===== src/rtl/pipe_pkg.sv =====
// pipe_pkg: shared types and helpers for the pipe_* stream blocks.
package pipe_pkg;
  typedef enum logic {IDLE, SEND} state_t;
  function automatic logic cnt_is(input int unsigned cnt, input int unsigned v);
    return cnt == v;
  endfunction
  function automatic logic [31:0] word_at(input logic [1023:0] bus, input int unsigned k, input int unsigned w);
    return 32'(bus >> (k * w));
  endfunction
endpackage


===== src/rtl/pipe_serializer.sv =====
// pipe_serializer: wide-to-narrow valid/ready serializer, LS word first, registered outputs.
module pipe_serializer
  import pipe_pkg::*;
#(
  parameter int DWIDTH = 8,
  parameter int RATIO  = 4,
  localparam int LWIDTH = $clog2(RATIO)
) (
  input  logic                     clk,
  input  logic                     rst,
  input  logic [DWIDTH*RATIO-1:0]  i_data,
  input  logic [LWIDTH-1:0]        i_len,
  input  logic                     i_valid,
  output logic                     o_ready,
  output logic [DWIDTH-1:0]        o_data,
  output logic                     o_last,
  output logic                     o_valid,
  input  logic                     i_ready
);
  localparam int WW = DWIDTH * RATIO;
  state_t state_q, state_d;
  logic [WW-1:0] sr_q, sr_d;
  logic [LWIDTH-1:0] cnt_q, cnt_d;
  logic [DWIDTH-1:0] data_q, data_d;
  logic last_q, last_d, valid_q, valid_d;
  logic word_done, load;
  assign word_done = valid_q & i_ready;
  // i_ready feeds o_ready combinationally so a new beat loads on the last word's transfer
  assign o_ready = ~rst & ((state_q == IDLE) | (word_done & last_q));
  assign load = i_valid & o_ready;
  assign o_data = data_q;
  assign o_last = last_q;
  assign o_valid = valid_q;
  always_comb begin
    state_d = state_q;
    sr_d = sr_q;
    cnt_d = cnt_q;
    data_d = data_q;
    last_d = last_q;
    valid_d = valid_q;
    if (load) begin
      data_d = i_data[DWIDTH-1:0];
      valid_d = 1'b1;
      last_d = cnt_is(32'(i_len), 0);
      sr_d = i_data >> DWIDTH;
      cnt_d = i_len;
      state_d = SEND;
    end else if (word_done & ~last_q) begin
      data_d = sr_q[DWIDTH-1:0];
      sr_d = sr_q >> DWIDTH;
      cnt_d = cnt_q - LWIDTH'(1);
      last_d = cnt_is(32'(cnt_q), 1);
    end else if (word_done) begin
      valid_d = 1'b0;
      last_d = 1'b0;
      state_d = IDLE;
    end
  end
  always_ff @(posedge clk) begin
    if (rst) begin
      state_q <= IDLE;
      sr_q <= '0;
      cnt_q <= '0;
      data_q <= '0;
      last_q <= 1'b0;
      valid_q <= 1'b0;
    end else begin
      state_q <= state_d;
      sr_q <= sr_d;
      cnt_q <= cnt_d;
      data_q <= data_d;
      last_q <= last_d;
      valid_q <= valid_d;
    end
  end
endmodule

===== config.mk =====
export PLATFORM = asap7
export DESIGN_NAME = pipe_serializer
export DESIGN_NICKNAME = d
export VERILOG_FILES = /design/src/rtl/pipe_pkg.sv /design/src/rtl/pipe_serializer.sv
export SDC_FILE = /design/constraint.sdc
export NUM_CORES = 1
export LEC_CHECK = 0
export BUFFER_PORTS_ARGS = -buffer_cell BUFx4_ASAP7_75t_R
export CAP_MARGIN = 25
export CORE_MARGIN = 1
export CORE_UTILIZATION = 49
export CORNER = TC
export CTS_CLUSTER_DIAMETER = 8
export DETAILED_ROUTE_END_ITERATION = 12
export GPL_TIMING_DRIVEN = 0
export PLACE_DENSITY_LB_ADDON = 0.25
export SYNTH_ARGS = -nofsm -noshare
export SYNTH_HDL_FRONTEND = slang
export SYNTH_SLANG_ARGS = --single-unit

===== constraint.sdc =====
# times in ps, capacitances in fF
create_clock -name clk -period 190 [get_ports clk]
set_input_delay 28.5 -clock clk [delete_from_list [all_inputs] [get_ports clk]]
set_output_delay 28.5 -clock clk [all_outputs]
set_load 5 [all_outputs]

==> results.md, run 1 <==
* Most frequent cells after synthesis: DFFHQNx1, INVx1, OA21x2, AO32x1, NAND2x1
* Placeable Area at 50.8 um2
* CP Data Arrival Time at 300 ps
* CTS max path bufs at 2
* Logic gate share of total power at 0.287
* DRT iter0 DRCs at 65
* M3 routed WL at 309 um
* Max-slew headroom at 0.849
* Leading area contributor after synthesis: DFFHQNx1
* Worst-path cell chain: INVx3, BUFx3, BUFx6f, OR3x2, BUFx6f, OA211x2, OA21x2
* Critical Path RT at 243 ps
* Top FF cell, synth: DFFHQNx1
* Chip Height at 9.29 um
* Nets at 338
* Initial Utilization at 0.512
* Final GP Congestion at 0.509
* Syn_nets at ~250
* Peak supply drop at around 0.0042 V
* Final instance area at 38.8 um2
* First-pass GRT wire length at between 900 and 1000 um
* Clock tree from TritonCTS: done
* DRC violations left at 0
* Filler Cell Count at 229
* Top-area cell type share of the netlist area at 0.404
* Worst R2R Path Depth at 7
* Max Cap Viol at 0
* Warnings from Yosys at 1
* Final critical-path setup slack at -56.7 ps
* Reg-to-reg slack, setup at -57 ps
* Clock latency on the worst-skew pair at approximately 55 ps
* Final ANT Viol Nets at 0
* Crit path capture type: flip-flop
* DR vias at 2323
* Clk sinks at 36
* Sw Pwr at 162 uW
* Synthesis-to-finish area growth at 49.2%
* CP Max Fanout at 5
* Dpl cell area at around 33 um2
* Worst Path Class, Setup: flip-flop to flip-flop
* Hold path depth at 2
* Finished Core Util at 0.764
* Clk pwr share at 0.274
* Reg2reg start: o_last
* All-layer global routing usage at 0.0896
* Post-synthesis sequential area ratio at 0.404
* Synth Instances at 207
* RR Endpoint: sr_q[19]
* Internal power at 414 uW
* Slew Limit Fails at 0
* N_diodes at 0
* Clock Skews at 4.71 ps
* Final Hold Fails at 0
* Fraction of layout cells with a size suffix above 1 at 0.581
* Vias in the first global route at around 2200
* Drt total wl at about 640 um
* Reg power frac at 0.440
* Asr flop ratio synth at 0
* Length of routed M4 wiring at 64 um
* Outcome: complete, but fails checks
* Fmax at 4050 MHz
* Post-synth cell types at 21
* Die ar. at about 86 um2
* Worst slew pin tran at slightly below 50 ps
* Most used cell, CP: BUFx6f
* Hold path endpoint: cnt_q[1]
* Hold path start: i_len[1]
* Min Hold Slack at 5.81 ps
* CP Launch Type: flip-flop
* Uppermost layer routed: M5
* Clock slew at reported path FFs at about 37 ps
* Final period util at 1.30
* Clock root cell: BUFx2
* Flops & latches, synth at 36
* Row cnt at 26
* CTS Buf Count at 5
* P_leak at 41.2 nW
* Die width at about 9.3 um
* Htree depth at 2
* DRT M2 WL at approximately 240 um
* Largest net degree at the start of global routing at 13
* I/O pin count at 49
* Final setup fails at 39
* PD cells at 14800 nW/um2
* DR vias/cell at 6.58
* Mean Syn Cell Area at 0.126 um2
* Post-route minimum period at 247 ps
* Total overflow reported by the global router at 0
* Routed wire per std cell at between 1.5 and 2 um
* RSZ-0062 raised after global routing: true
* Min-Delay Path Class: primary input to flip-flop
* Synth top area cells: DFFHQNx1, AO32x1, OA211x2
* PortBufs at 48
* Max incr delay on CP at 67 ps
* Pre-antenna DRT Iters at 4
* Failing checks: setup timing
* HPWL Detailed at 406 um
* Slowest CP cell: DFFHQNx1
* Sw Share at 0.281
* Mapped cell area at 26.0 um2
* Most numerous cell in the Yosys netlist: DFFHQNx1
[per-layer routing]
metal | global-route usage | vias to the layer above
M6 | 0 | 0
M5 | 0.0335 | 0
M2 | 0.195 | 1197
M1 | - | 921
M3 | 0.176 | 170
M7 | 0 | -
M4 | 0.0321 | 35
[state kept, by name, summed over array words and instances (netlist names)]
name     cells
o_last       1
o_data       8
sr_q        24
o_valid      1
cnt_q        2
[power groups by stage]
stage	Sequential (mW)	Combinational, mW	Clock, mW
2_1_floorplan	0.263	0.0840	0
3_3_place_gp	0.263	0.124	0
3_5_place_dp	0.264	0.125	0
4_1_cts	0.253	0.150	0.156
5_1_grt	0.254	0.170	0.164
6_report	0.253	0.165	0.157
[kinds of logic after synthesis]
logic type	count (synthesis)	synth area share
compound gates	77	0.332
buf+inv	52	0.120
simple gates	41	0.138
flops	36	0.404
xor+xnor	1	0.00617
[metrics by stage]
stage               cells  setup slack (ps)  setup TNS (ps)  power [mW]
finish                353             -56.7           -1843       0.575
global route          353             -63.0           -2017       0.588
CTS                   343             -56.5           -1223       0.560
detailed placement    307             -39.0            -858       0.388
global placement      307             -36.6            -835       0.387
floorplan             207             -26.4            -753       0.347
[repair_timing]
item / in CTS / in global routing
hold buffers: 11 / 2
setup buffers: 9 / 8
pin swaps: 6 / 10
gates cloned: 8 / 0
endpoints found under the hold margin: 11 / 2
endpoints found under the setup margin: 38 / 47
resized for setup: 36 / 18
[worst max path at each step]
stage	start	to	slack [ps]	cells past startpoint
final	o_last	sr_q[19]	-57	7
after global routing	o_last	o_ready	-63	5
after global placement	o_last	o_ready	-37	5
after floorplan	o_valid	sr_q[10]	-26	6
after CTS	o_last	o_ready	-56	5
after detailed placement	o_last	o_ready	-39	5
[critical path, delay by kind of cell (launching register included)]
| family | cells | cell delay (ps) |
|---|---|---|
| buffers and inverters | 4 | 72 |
| and+or+nand+nor | 1 | 46 |
| DFF | 1 | 67 |
| AOI/OAI and AO/OA | 2 | 59 |
[cells in the final DEF, fill, tap and decap left out, drive strengths merged, types with 2 or more instances in the layout]
| master | netlist | routed |
|---|---|---|
| AND2 | 4 | 4 |
| AND3 | 9 | 9 |
| AO32 | 25 | 25 |
| BUF | 18 | 110 |
| DFFHQN | 36 | 36 |
| INV | 34 | 35 |
| NAND2 | 24 | 24 |
| NOR2 | 3 | 3 |
| OA21 | 26 | 26 |
| OA211 | 23 | 23 |
| OR3 | 1 | 2 |
[final cells by class]
class | count | area, um2 | area share
Timing Repair Buffer | 85 | 8.92 | 0.230
Inverter | 34 | 1.57 | 0.0406
Buffer | 18 | 2.51 | 0.0646
Sequential cell | 36 | 10.5 | 0.271
Clock inverter | 1 | 0.102 | 0.00263
Multi-Input combinational cell | 120 | 12.9 | 0.333
Clock buffer | 7 | 0.773 | 0.0199
Tap cell | 52 | 1.52 | 0.0391
Power figures use the tool's default switching activity.
==> run 2: changes to the inputs <==
- ABC_AREA: unset -> 1
- CELL_PAD_IN_SITES_DETAIL_PLACEMENT: unset -> 1
- CELL_PAD_IN_SITES_GLOBAL_PLACEMENT: unset -> 1
- CORE_UTILIZATION: 49 -> 38
==> results.md, run 2 <==
* Max FFs per register at 24
* Max incr delay on CP at 67 ps
* Clock latency on the worst-skew pair at between 50 and 60 ps
* Slowest CP cell: DFFHQNx1
* Slew Limit Fails at 0
* Placeable Area at 76.0 um2
* Warnings from Yosys at 1
* Busiest grt layer: M2
* Crit path capture type: flip-flop
* Hold path start: i_data[27]
* Min-Delay Path Class: primary input to flip-flop
* CTS Buf Count at 5
* CP Launch Type: flip-flop
* Mean Syn Cell Area at 0.122 um2
* Clock Skews at 4.63 ps
* N_diodes at 0
* DR vias/cell at 5.52
* Htree depth at 2
* Reg2reg start: o_last
* M2 usage at 0.154
* Failing checks: setup timing
* Synthesis-to-finish area growth at 45.4%
* Pre-antenna DRT Iters at 3
* Worst R2R Path Depth at 8
* Clock tree from TritonCTS: done
* Setup WS pre-CTS at -57.6 ps
* Most numerous cell in the Yosys netlist: AOI21x1
* Most used cell, CP: AOI21x1
* Routed wire per std cell at 1.63 um
* Worst slew pin tran at 68.3 ps
* Hold path depth at 3
* Final Hold Fails at 0
* Max Cap Viol at 0
* Fin cells at around 420
* Nets at between 300 and 400
* DRC violations left at 0
* Chip Height at 10.8 um
* Clock root cell: BUFx2
* Clock slew at reported path FFs at 35 ps
* Vias in the first global route at 2333
* Biggest register: sr_q
* Final setup fails at 38
* Hold path endpoint: sr_q[19]
* Drt total wl at 680 um
* Top-area cell type share of the netlist area at 0.353
* Die width at between 10 and 15 um
* Leading area contributor after synthesis: DFFHQNx1
* PortBufs at 47
* Fraction of layout cells with a size suffix above 1 at 0.426
* Leading cell type in the layout, fill and taps excluded: BUFx2
* Worst-path cell chain: INVx3, NAND2x2, AOI21x1, BUFx3, AOI21x1, BUFx6f, NAND2x1, AOI21x1
* Final GP Congestion at 0.510
* Mapped cell area at around 30 um2
* Clk sinks at 36
* DR vias at ~2300
* Critical Path RT at between 200 and 250 ps
* Synth top area cells: DFFHQNx1, AOI21x1, OAI21x1
* Total overflow reported by the global router at 0
* Largest net degree at the start of global routing at 12
* HPWL Detailed at around 440 um
* Fmax at 4200 MHz
* I/O pin count at slightly below 50
* Row cnt at 32
* Post-synthesis sequential area ratio at 0.353
* Max-slew headroom at 0.787
* Most frequent cells after synthesis: AOI21x1, NOR2x1, DFFHQNx1, INVx1, OAI21x1
* P_leak at 40.9 nW
* Filler Cell Count at 580
* M4 Use GR at 0.0257
* Peak supply drop at 0.00386 V
* Worst Path Class, Setup: flip-flop to flip-flop
* RSZ-0062 raised after global routing: true
* Syn_nets at 282
* RR Endpoint: sr_q[16]
* Outcome: complete, but fails checks
* Reg-to-reg slack, setup at -48 ps
* CP Max Fanout at 10
* Placed cells at 355
* Synth Instances at 244
* Min Hold Slack at around 3.5 ps
* Post-synth cell types at 17
* Flops & latches, synth at 36
* Total Power at 549 uW
* Top FF cell, synth: DFFHQNx1
* Final period util at 1.25
* Initial Utilization at 0.391
* Most frequent cells in the layout: BUFx2, AOI21x1, BUFx4
* Final critical-path setup slack at -47.9 ps
* Asr flop ratio synth at 0
* Post-route minimum period at 238 ps
* CTS max path bufs at 2
* All-layer global routing usage at 0.0730
* CP Data Arrival Time at 276 ps
* Die ar. at 118 um2
* DRT iter0 DRCs at 16
* Grt M3 use at 0.149
* PD cells at 12700 nW/um2
* Final ANT Viol Nets at 0
* First-pass GRT wire length at 1100 um
## run 2: critical path: cells and delay by family (launching register included)
family	cells	cell delay, ps
flops	1	67
buf+inv	3	71
simple gates	2	26
compound gates	3	53
## run 2: through the flow
stage | cell area (um2) | TNS, ps | util
final | 43.3 | -1588 | 0.569
after global routing | 43.3 | -1946 | 0.569
after CTS | 41.8 | -1428 | 0.549
after detailed placement | 37.0 | -1805 | 0.486
after global placement | 37.0 | -1780 | 0.486
after floorplan | 30.3 | -1787 | -
## run 2: how the worst max path moves through the flow
stage                    end  startpoint  depth (start not counted)  slack, ps
floorplan           cnt_q[1]      o_last                          7        -56
global placement     sr_q[6]      o_last                          6        -58
detailed placement  sr_q[17]     o_valid                          7        -58
CTS                 sr_q[18]      o_last                          8        -45
global route        sr_q[15]      o_last                          8        -58
finish              sr_q[16]      o_last                          8        -48
## run 2: power by group
part / internal (mW) / leakage [nW] / switching [mW]
logic: 0.0784 / 32.0 / 0.0872
clock network: 0.0561 / 0.793 / 0.0785
registers: 0.240 / 8.02 / 0.00853
## run 2: repair_timing
action,4_1_cts,5_1_grt
endpoints found under the setup margin,39,46
hold endpoints to repair,22,11
gates resized for setup,22,20
gates cloned,1,1
setup buffers,16,3
pin swaps,6,6
hold buffers,22,11
## run 2: kinds of logic (layout without fill, tap and decap cells)
| family | Yosys count | in the layout | synth area share |
|---|---|---|---|
| and+or+nand+nor | 78 | 78 | 0.241 |
| AOI/OAI and AO/OA | 76 | 76 | 0.297 |
| buffers and inverters | 52 | 160 | 0.0985 |
| DFF | 36 | 36 | 0.353 |
| xor gates and xnor gates | 2 | 2 | 0.0108 |
## run 2: final cells by class
class,count,area [um2],area share
Tap cell,64,1.87,0.0431
Clock inverter,1,0.0729,0.00168
Inverter,38,1.81,0.0418
Multi-Input combinational cell,156,17.2,0.397
Timing Repair Buffer,100,9.59,0.222
Clock buffer,7,0.642,0.0148
Buffer,14,1.63,0.0377
Sequential cell,36,10.5,0.243
## run 2: per-layer routing
metal	vias up	wire length, um
M1	969	-
M6	0	0
M2	1214	271
M4	30	35
M5	0	31
M3	85	342
M7	-	0
==> run 3: changes to the inputs <==
- GPL_ROUTABILITY_DRIVEN: unset -> 0
- PLACE_DENSITY: unset -> 0.77
- PLACE_DENSITY_LB_ADDON: 0.25 -> unset
==> results.md, run 3 (same netlist as run 2, synthesis figures left out) <==
* Outcome: complete, but fails checks
* Failing checks: setup timing
* PD cells at 12600 nW/um2
* Setup WS pre-CTS at -58.5 ps
* DRT iter0 DRCs at 27
* All-layer global routing usage at 0.0716
* Worst slew pin tran at 69.3 ps
* Crit path max-delay family: buffers and inverters
* Peak supply drop at between 0.003 and 0.004 V
* Nets at 384
* Final setup fails at 38
* Fmax at 4330 MHz
* Max incr delay on CP at 67 ps
* Crit path capture type: flip-flop
* Max Cap Viol at 0
* Post-route minimum period at about 230 ps
* Placeable Area at 76.0 um2
* CP Launch Type: flip-flop
* I/O pin count at 49
* Clock tree from TritonCTS: done
* Row cnt at 32
* TNS Setup at -1391 ps
* Slew Limit Fails at 0
* Htree depth at 2
* Drt total wl at 657 um
* Routed wire per std cell at between 1.5 and 2 um
* Most frequent cells in the layout: AOI21x1, BUFx2, BUFx4
* Most used cell, CP: AOI21x1
* Worst-path cell chain: INVx3, BUFx3, AOI21x1, NOR3x2, BUFx6f, BUFx6f, AOI21x1, AOI21x1
* DRC violations left at 0
* Slowest CP cell: DFFHQNx1
* N_diodes at 0
* Leading cell type in the layout, fill and taps excluded: AOI21x1
* Die ar. at 118 um2
* Sequential cell area at ~10 um2
* Total overflow reported by the global router at 0
* Final critical-path setup slack at -41.1 ps
* Min Hold Slack at approximately 1.6 ps
* Chip Height at 10.8 um
* CTS Buf Count at 5
* Vias in the first global route at ~2400
* P_leak at 41.5 nW
* Finished Core Util at 0.571
* WP buf/inv at 4
* Die width at around 11 um
* Clock root cell: BUFx2
* Clock slew at reported path FFs at 33 ps
* Largest net degree at the start of global routing at 12
* RSZ-0062 raised after global routing: true
* CP Max Fanout at 5
* Max FFs per register at 24
* DR vias at 2278
* First-pass GRT wire length at about 1100 um
* Final period util at 1.22
* Fraction of layout cells with a size suffix above 1 at 0.444
* Worst Path Class, Setup: flip-flop to flip-flop
* Clk sinks at 36
* Clock latency on the worst-skew pair at 54 ps
* Final Hold Fails at 0
* Final ANT Viol Nets at 0
* HPWL Detailed at 440 um
* CP Data Arrival Time at 273 ps
* CTS max path bufs at 2
* Critical Path RT at 232 ps
* Pre-antenna DRT Iters at 3
* DR vias/cell at about 5.5
* Filler Cell Count at 553
* Footprint of the multi-input gates at between 15 and 20 um2
* Synthesis-to-finish area growth at 46.0%
* Biggest register: sr_q
* Clock Skews at 5.78 ps
* Initial Utilization at 0.391
* Min-Delay Path Class: primary input to flip-flop
* Max-slew headroom at 0.783
* PortBufs at 47
## run 3: cell types whose count changed in the layout (fill, tap and decap cells not counted), sizes merged
| cell | before | now |
|---|---|---|
| BUF | 121 | 116 |
## run 3: final cells by class
class / count / share of cell area
Buffer: 14 / 0.0410
Clock buffer: 7 / 0.0148
Clock inverter: 1 / 0.00168
Inverter: 38 / 0.0426
Multi-Input combinational cell: 156 / 0.403
Sequential cell: 36 / 0.242
Tap cell: 64 / 0.0430
Timing Repair Buffer: 95 / 0.212
## run 3: repair_timing
| action | in CTS | in global routing |
|---|---|---|
| hold buffers | 24 | 4 |
| setup endpoints to repair | 38 | 46 |
| setup buffers | 13 | 3 |
| pin swaps | 20 | 5 |
| hold endpoints to repair | 26 | 4 |
| cloned | 3 | 1 |
| gates resized for setup | 37 | 20 |
## run 3: metrics by stage
step	instances	total power [mW]	cell area, um2
6_report	411	0.549	43.4
5_1_grt	411	0.567	43.4
4_1_cts	403	0.545	42.4
3_5_place_dp	355	0.391	37.0
3_3_place_gp	355	0.390	37.0
2_1_floorplan	244	0.349	30.3
## run 3: layer usage
layer | vias to the layer above | track usage | routed length [um]
M1 | 959 | - | -
M2 | 1209 | 0.157 | 257
M3 | 78 | 0.144 | 338
M4 | 32 | 0.0171 | 30
M5 | 0 | 0.0299 | 30
M6 | 0 | 0 | 0
M7 | - | 0 | 0
## run 3: power by group
part           switching (mW)  internal, mW  total [mW]
clock network          0.0775        0.0560       0.134
logic                  0.0887        0.0786       0.167
registers             0.00871         0.240       0.249
## run 3: final timing paths
check                                start  endpoint  slack, ps  cells past startpoint
worst min register to register    sr_q[14]   sr_q[6]         67                      3
worst max-delay path                o_last   sr_q[3]        -41                      8
worst max register to register      o_last   sr_q[3]        -41                      8
worst min-delay path            i_data[18]  sr_q[10]          2                      3
## run 3: worst register-to-register path, stage delays in order (launching register included)
cell and delay (ps):
DFFHQNx1 67, INVx3 20, BUFx3 23, AOI21x1 17
NOR3x2 27, BUFx6f 24, BUFx6f 19, AOI21x1 12
AOI21x1 11
